$ cat config.mk
export PLATFORM = asap7
export DESIGN_NAME = sprite_bitmap_loader
export DESIGN_NICKNAME = d
export VERILOG_FILES = /design/src/rtl/sprite_bitmap_loader.sv
export SDC_FILE = /design/constraint.sdc
export NUM_CORES = 2
export LEC_CHECK = 0
export BUFFER_PORTS_ARGS = -buffer_cell BUFx2_ASAP7_75t_R
export CORE_MARGIN = 2
export CORE_UTILIZATION = 30
export CORNER = BC
export CTS_CLUSTER_SIZE = 10
export DETAILED_ROUTE_END_ITERATION = 16
export GPL_TIMING_DRIVEN = 0
export SYNTH_ARGS = -nofsm -noshare
export SYNTH_HDL_FRONTEND = slang
export SYNTH_SLANG_ARGS = --single-unit
$ cat constraint.sdc
# times in ps, capacitances in fF
create_clock -name clk -period 330 [get_ports clk]
set_input_delay 16.5 -clock clk [delete_from_list [all_inputs] [get_ports clk]]
set_output_delay 16.5 -clock clk [all_outputs]
set_load 10 [all_outputs]
$ cat src/rtl/sprite_bitmap_loader.sv
// Sprite bitmap RAM with a byte-stream loader on the write side.
// Read port is a drop-in for a registered bitmap ROM fetch.
//
// Ports:
//   clk, reset    system clock, synchronous active-high reset
//   cmd_start     one-cycle pulse that starts a load
//   cmd_base      first RAM byte address of the load
//   cmd_len       byte count, 0..2^ADDR_WIDTH
//   load_valid    load_data holds a byte
//   load_data     bitmap byte (even addr = row[7:0], odd = row[15:8])
//   load_ready    loader accepts a byte this cycle
//   render_busy   renderer busy; holds off writes when gating is on
//   rd_addr       renderer fetch address
//   rd_bits       registered read data, one cycle after rd_addr
//   busy          load in progress
//   done          one-cycle pulse when a load completes
//   cmd_error     one-cycle pulse when a cmd_start was rejected
module sprite_bitmap_loader #(
  parameter int ADDR_WIDTH     = 8,
  parameter bit GATE_ON_RENDER = 1'b1
) (
  input  logic                  clk,
  input  logic                  reset,
  input  logic                  cmd_start,
  input  logic [ADDR_WIDTH-1:0] cmd_base,
  input  logic [ADDR_WIDTH:0]   cmd_len,
  input  logic                  load_valid,
  input  logic [7:0]            load_data,
  output logic                  load_ready,
  input  logic                  render_busy,
  input  logic [ADDR_WIDTH-1:0] rd_addr,
  output logic [7:0]            rd_bits,
  output logic                  busy,
  output logic                  done,
  output logic                  cmd_error
);

  localparam int DEPTH = 1 << ADDR_WIDTH;
  localparam logic [ADDR_WIDTH:0] LEN_ONE = 1;

  typedef enum logic [1:0] {
    IDLE,
    LOAD,
    DONE
  } state_t;

  state_t state;
  state_t state_nxt;

  logic [ADDR_WIDTH-1:0] wr_ptr;
  logic [ADDR_WIDTH-1:0] wr_ptr_nxt;
  logic [ADDR_WIDTH:0]   remaining;
  logic [ADDR_WIDTH:0]   remaining_nxt;
  logic                  err_q;
  logic                  err_nxt;
  logic                  xfer;
  logic                  reject;

  logic [7:0] ram [DEPTH];

  always_comb begin
    state_nxt     = state;
    wr_ptr_nxt    = wr_ptr;
    remaining_nxt = remaining;
    load_ready    = 1'b0;
    xfer          = 1'b0;
    unique case (state)
      IDLE: begin
        if (cmd_start) begin
          if (cmd_len != '0) begin
            wr_ptr_nxt    = cmd_base;
            remaining_nxt = cmd_len;
            state_nxt     = LOAD;
          end else begin
            state_nxt = DONE;
          end
        end
      end
      LOAD: begin
        load_ready = !GATE_ON_RENDER || !render_busy;
        xfer       = load_valid && load_ready;
        if (xfer) begin
          wr_ptr_nxt    = wr_ptr + 1'b1;
          remaining_nxt = remaining - LEN_ONE;
          if (remaining == LEN_ONE) begin
            state_nxt = DONE;
          end
        end
      end
      DONE: begin
        state_nxt = IDLE;
      end
      default: begin
        state_nxt = IDLE;
      end
    endcase
  end

  assign busy   = (state == LOAD);
  assign done   = (state == DONE);
  assign reject = cmd_start && (state != IDLE);

  // A reject landing on the final byte would collide with the
  // done pulse; hold it one more cycle so the two never overlap.
  assign err_nxt   = reject || (err_q && done);
  assign cmd_error = err_q && !done;

  always_ff @(posedge clk) begin
    if (reset) begin
      state     <= IDLE;
      wr_ptr    <= '0;
      remaining <= '0;
      err_q     <= 1'b0;
      rd_bits   <= '0;
    end else begin
      state     <= state_nxt;
      wr_ptr    <= wr_ptr_nxt;
      remaining <= remaining_nxt;
      err_q     <= err_nxt;
      rd_bits   <= ram[rd_addr];
    end
  end

  // No reset on the array: contents survive an aborted load.
  // The reset term stops a byte landing on the abort edge.
  always_ff @(posedge clk) begin
    if (xfer && !reset) begin
      ram[wr_ptr] <= load_data;
    end
  end

endmodule

# --- Yosys cells after proc, flatten, opt, wreduce, memory -nomap -nowiden ---
# Memories as Yosys holds them, arrays and structs flattened. A register that Yosys moved wholly into a read port is not among the register bits.
# Cells that the tools add are included.
totals:
  reg_bits: 20
  ramBits: 2048
  inputBits: 38
  out_inout_bits: 12
  wordCells: 46
  memories: 1
classes:
  add_sub_neg: 2
  n_eq_ne: 7
  mux: 17
  n_reduce_logical: 15
mem_list:
  columns: ["name", "words", "word_bits", "rd", "rd_ports_with_merged_regs", "wr", "line_no", "text"]
  rows:
  - ["ram", 256, 8, 1, 1, 1, "59", "logic [7:0] ram [DEPTH];"]
ops:
  columns: ["cell", "count"]
  rows:
  - ["$mux W9", 3]
  - ["$mux W8", 3]
  - ["$pmux W9 S2", 1]
  - ["$pmux W8 S2", 1]
  - ["$eq A9 B1 Y1 const B", 1]
  - ["$reduce_bool A9 Y1", 1]
  - ["$sub A9 B1 Y9 const B", 1]
  - ["$add A8 B1 Y8 const B", 1]
  - ["$mux W2", 4]
  - ["$logic_and A1 B1 Y1", 5]
  - ["$mux W1", 4]
  - ["$ne A2 B1 Y1 const B", 2]
  - ["$ne A2 B2 Y1 const B", 2]
  - ["$pmux W2 S2", 1]
  - ["$reduce_and A4 Y1", 1]
  - ["$reduce_bool A2 Y1", 2]
  - ["$logic_not A1 Y1", 3]
  - ["$reduce_and A3 Y1", 1]
  - ["$eq A2 B1 Y1 const B", 1]
  - ["$eq A2 B2 Y1 const B", 1]
  - ["$logic_not A2 Y1", 1]
  - ["$logic_or A1 B1 Y1", 1]

# --- Longest topological paths before layout ---
depth:
  word_depth: 6
  ltp_mapped: 14
  depth_no_buf: 9

# --- Worst setup path after synthesis ---
# OpenSTA, ideal clock, no wires.
synth_path:
  kind: "register to register"
  start: "reg state[0]"
  end: "mem ram[228][6]"
  setup_time_ps: 15.1
  arrival_time_ps: 257.6
  required_time_ps: 314.9
  setup_slack_ps: 57.4
  stages_incl_launch_ff: 14
  n_path_buf: 4
  period_less_slack_ps: 272.6
  path_cell_list: "DFFHQNx1 -> BUFx6f -> INVx3 -> NAND2x2 -> INVx3 -> AND4x1 -> BUFx3 -> AND3x2 -> AND2x4 -> BUFx6f -> NAND2x1 -> BUFx6f -> NAND2x1 -> OA21x2"
synth_between:
  elab_chain_cells: 5
synth_lines:
  columns: ["item", "line_no", "text"]
  rows:
  - ["from (decl)", "47", "state_t state;"]
  - ["from (signal assigned)", "116", "state <= state_nxt;"]
  - ["$eq A2 B1 Y1", "67", "unique case (state)"]
  - ["$mux W1", "67", null]
  - ["$logic_and A1 B1 Y1", "127", "if (xfer && !reset) begin"]
  - ["$mux W1", "127", null]
  - ["$mux W1 (not written as such)", "128", "ram[wr_ptr] <= load_data;"]
  - ["to (decl)", "59", null]
# No other way between the ends.

==> flow_metrics.env <==
export IMPL_outcome="complete, but fails checks"
export IMPL_violations="setup timing"
export IMPL_maxSlewViolCount=0
export IMPL_async_reset_ff_frac=0
export IMPL_antenna_cells=0
export IMPL_initial_utilization=0.301
export IMPL_drt_total_wl_um=79000
export IMPL_r2r_slack_ps=-15
export IMPL_route_detailed_vias_per_inst=10.7
export IMPL_portBuffers=37
export IMPL_setup_ws_ps=-35.6
export IMPL_netlist_area_um2=1420
export IMPL_worstMarginPinSlew_ps=180
export IMPL_peakVddDrop_v=0.00899
export IMPL_setup_tns_ps=-942
export IMPL_fp_coreArea_um2=4710
export IMPL_synthCells=10999
export IMPL_die_area_um2=5300
export IMPL_h_tree_depth=4
export IMPL_wire_per_inst_um=6.43
export IMPL_postSynthAreaPerCell_um2=0.129
export IMPL_synth_top_area_share=0.426
export IMPL_hold_path_class="in -> reg"
export IMPL_grt_max_degree=17
export IMPL_cts_inserted_buffers=229
export IMPL_synth_area_leaders="DFFHQNx1, AO21x1, NAND2x1"
export IMPL_switchingPower_uw=6370
export IMPL_cts_tree="built"
export IMPL_max_clock_path_buffers=4
export IMPL_p_clk_frac=0.517
export IMPL_overflow=0
export IMPL_crit_path_start="rd_addr[1]"
export IMPL_grt_total_usage=0.169
export IMPL_io_pins=50
export IMPL_finalClockSkew_ps=13.3
export IMPL_die_w_um=72.8
export IMPL_cp_start_kind="input port"
export IMPL_yosys_area_top_type="DFFHQNx1"
export IMPL_clock_latency_ps=111
export IMPL_max_slew_margin=0.438
export IMPL_p_int_uw=19800
export IMPL_crit_path_end="rd_bits[7]$_SDFF_PP0_"
export IMPL_clk_pin_slew_worst_paths_ps=10
export IMPL_timing_rr_start="wr_ptr[0]$_SDFFE_PP0P_"
export IMPL_finalHoldViolCount=0
export IMPL_synth_main_ff_cell="DFFHQNx1"
export IMPL_fp_row_count=254
export IMPL_max_cap_violations=0
export IMPL_worstSetupEndpointType="register"
export IMPL_die_y_um=72.8
export IMPL_dp_hpwl_um=52900
export IMPL_r2r_end="ram[240][6]$_DFFE_PP_"
export IMPL_nets=11543
export IMPL_grt_pass1_vias=93964
export IMPL_finalSetupViolCount=218
export IMPL_power_frac_seq=0.376
export IMPL_drtIter0Drc=4233
export IMPL_antenna_left=0
export IMPL_grt_pass1_wl_um=95300
export IMPL_rsz0062_at_grt="true"
export IMPL_crit_path_max_fanout=10
export IMPL_drc_errors=0
export IMPL_power_uw=26200
export IMPL_yosysWarnings=1
export IMPL_drtPass1Iterations=8
export IMPL_min_period_over_period=1.11
export IMPL_areaGrowthSynthToFinish_pct=10.6
export IMPL_fmax_ghz=2.74
export IMPL_ff2ff_path_depth=7
export IMPL_p_sw_frac=0.243
export IMPL_clock_sinks=2076
export IMPL_cts_root_buf="BUFx16f"
export IMPL_synth_nets=11037
export IMPL_ys_ff_latch=2076
export IMPL_arrival_ps=462
export IMPL_synth_distinct_cells=40
export IMPL_p_leak_uw=1.10
export IMPL_p_per_area_nw_per_um2=16700
export IMPL_worstSetupPathType="in -> reg"
export IMPL_layout_drive_gt1_share=0.340
export IMPL_postLayoutCoreUtil=0.333
export IMPL_period_needed_ps=366
export IMPL_comb_power_share=0.107
export IMPL_vias=131171
export IMPL_crit_required_ps=427
export IMPL_seq_area_frac_synth=0.426
export IMPL_routabilityCongestion=0.767
==> registers in the layout, indices dropped and copies added (netlist names) <==
register / flops
remaining: 9
wr_ptr: 8
rd_bits: 8
ram: 2048
state: 2
err_q: 1
==> cells by family (layout without fill, tap and decap cells) <==
kind of cell	count (synthesis)	in the layout	synth area share
AND/OR/NAND/NOR	3748	3748	0.234
flip-flops	2076	2076	0.426
AO/OA/AOI/OAI	3578	3578	0.264
buffers and inverters	1597	2114	0.0752
==> placed cells by master, fill, tap and decap left out, types with 5 or more instances in the layout <==
cell type / Yosys / layout
NOR2x1: 1032 / 1031
OR2x2: 288 / 288
DFFHQNx1: 2076 / 2075
OR4x1: 127 / 126
AO22x1: 5 / 5
BUFx2: 836 / 1045
NAND2x1: 1503 / 1454
AND2x4: 33 / 33
BUFx4f: 3 / 18
BUFx3: 246 / 284
AND3x2: 1 / 7
AO32x1: 19 / 19
AO21x1: 1590 / 1590
NAND2x2: 11 / 60
AO221x1: 34 / 34
BUFx16f: 0 / 17
AOI21x1: 19 / 19
OA33x2: 57 / 57
OA21x2: 830 / 830
BUFx6f: 8 / 17
OAI21x1: 95 / 95
INVx1: 498 / 498
BUFx24: 0 / 214
OA22x2: 5 / 5
AND4x1: 23 / 23
AOI211x1: 196 / 196
AO33x2: 33 / 33
AND2x2: 287 / 286
BUFx12f: 3 / 6
OR3x1: 64 / 62
AND3x1: 371 / 364
OA211x2: 682 / 682
==> cell type report <==
class | instances | area, um2
sequential | 2076 | 605
tap | 764 | 22.3
fill | 21192 | 3140
clock buffer | 231 | 99.1
buffer | 1085 | 85.8
inverter | 501 | 22.0
timing repair buffer | 286 | 21.5
multi-input combinational | 7326 | 711
clock inverter | 11 | 3.22
==> how the worst min path moves through the flow <==
stage,startpoint,to,cells after the start
after floorplan,cmd_start,state[0]$_SDFFE_PP0P_,1
after global placement,ram[9][3]$_DFFE_PP_,ram[9][3]$_DFFE_PP_,1
after detailed placement,ram[9][3]$_DFFE_PP_,ram[9][3]$_DFFE_PP_,1
after CTS,cmd_base[4],wr_ptr[4]$_SDFFE_PP0P_,10
after global routing,load_data[6],ram[248][6]$_DFFE_PP_,7
final,load_data[6],ram[248][6]$_DFFE_PP_,7
==> metrics by stage <==
| step | hold slack, ps | std cells | cell area [um2] | setup slack (ps) |
|---|---|---|---|---|
| after floorplan | 27.6 | 10999 | 1420 | 57.4 |
| after global placement | 36.1 | 11800 | 1450 | -96.0 |
| after detailed placement | 35.6 | 11800 | 1450 | -96.1 |
| after CTS | 0.167 | 12267 | 1570 | -6.36 |
| after global routing | 16.4 | 12280 | 1570 | -1.79 |
| final | 20.9 | 12280 | 1570 | -35.6 |
==> synth_stat cells, types with 246 or more instances <==
library cell	n
INVx1	498
OR2x2	288
AO21x1	1590
BUFx2	836
AND3x1	371
OA211x2	682
OA21x2	830
NAND2x1	1503
AND2x2	287
BUFx3	246
NOR2x1	1032
DFFHQNx1	2076
==> critical path, cell delays in order <==
cell      delay (ps)
BUFx2             17
BUFx6f            19
BUFx3             34
BUFx3             32
BUFx2             51
BUFx2             52
AOI211x1          30
OR4x1             38
AO32x1            30
OA211x2           29
OA22x2            20
BUFx2             16
==> power groups by stage <==
stage	Combinational, uW	Clock (uW)	Sequential (uW)
after floorplan	1500	0	10100
after global placement	2480	0	10100
after detailed placement	2480	0	10100
after CTS	2580	13400	9860
after global routing	2660	13700	9850
final	2800	13600	9850
==> routing by layer <==
metal | vias up | GRT usage | routed length, um
M7 | - | 0.000134 | 46
M6 | 49 | 0.00204 | 627
M5 | 593 | 0.0859 | 6900
M4 | 4038 | 0.146 | 18200
M3 | 17515 | 0.297 | 32200
M2 | 70935 | 0.312 | 21000
M1 | 38041 | - | -
==> what timing repair did <==
| item | 4_1_cts | 5_1_grt |
|---|---|---|
| endpoints found under the setup margin | 718 | 300 |
| gates resized for setup | 104 | 53 |
| setup buffers | 10 | 16 |
| pin swaps | 13 | 7 |
| hold buffers | 219 | 0 |
| cloned | 3 | 1 |
| endpoints found under the hold margin | 2034 | 0 |
No activity file was read; power rests on OpenSTA's default activity.
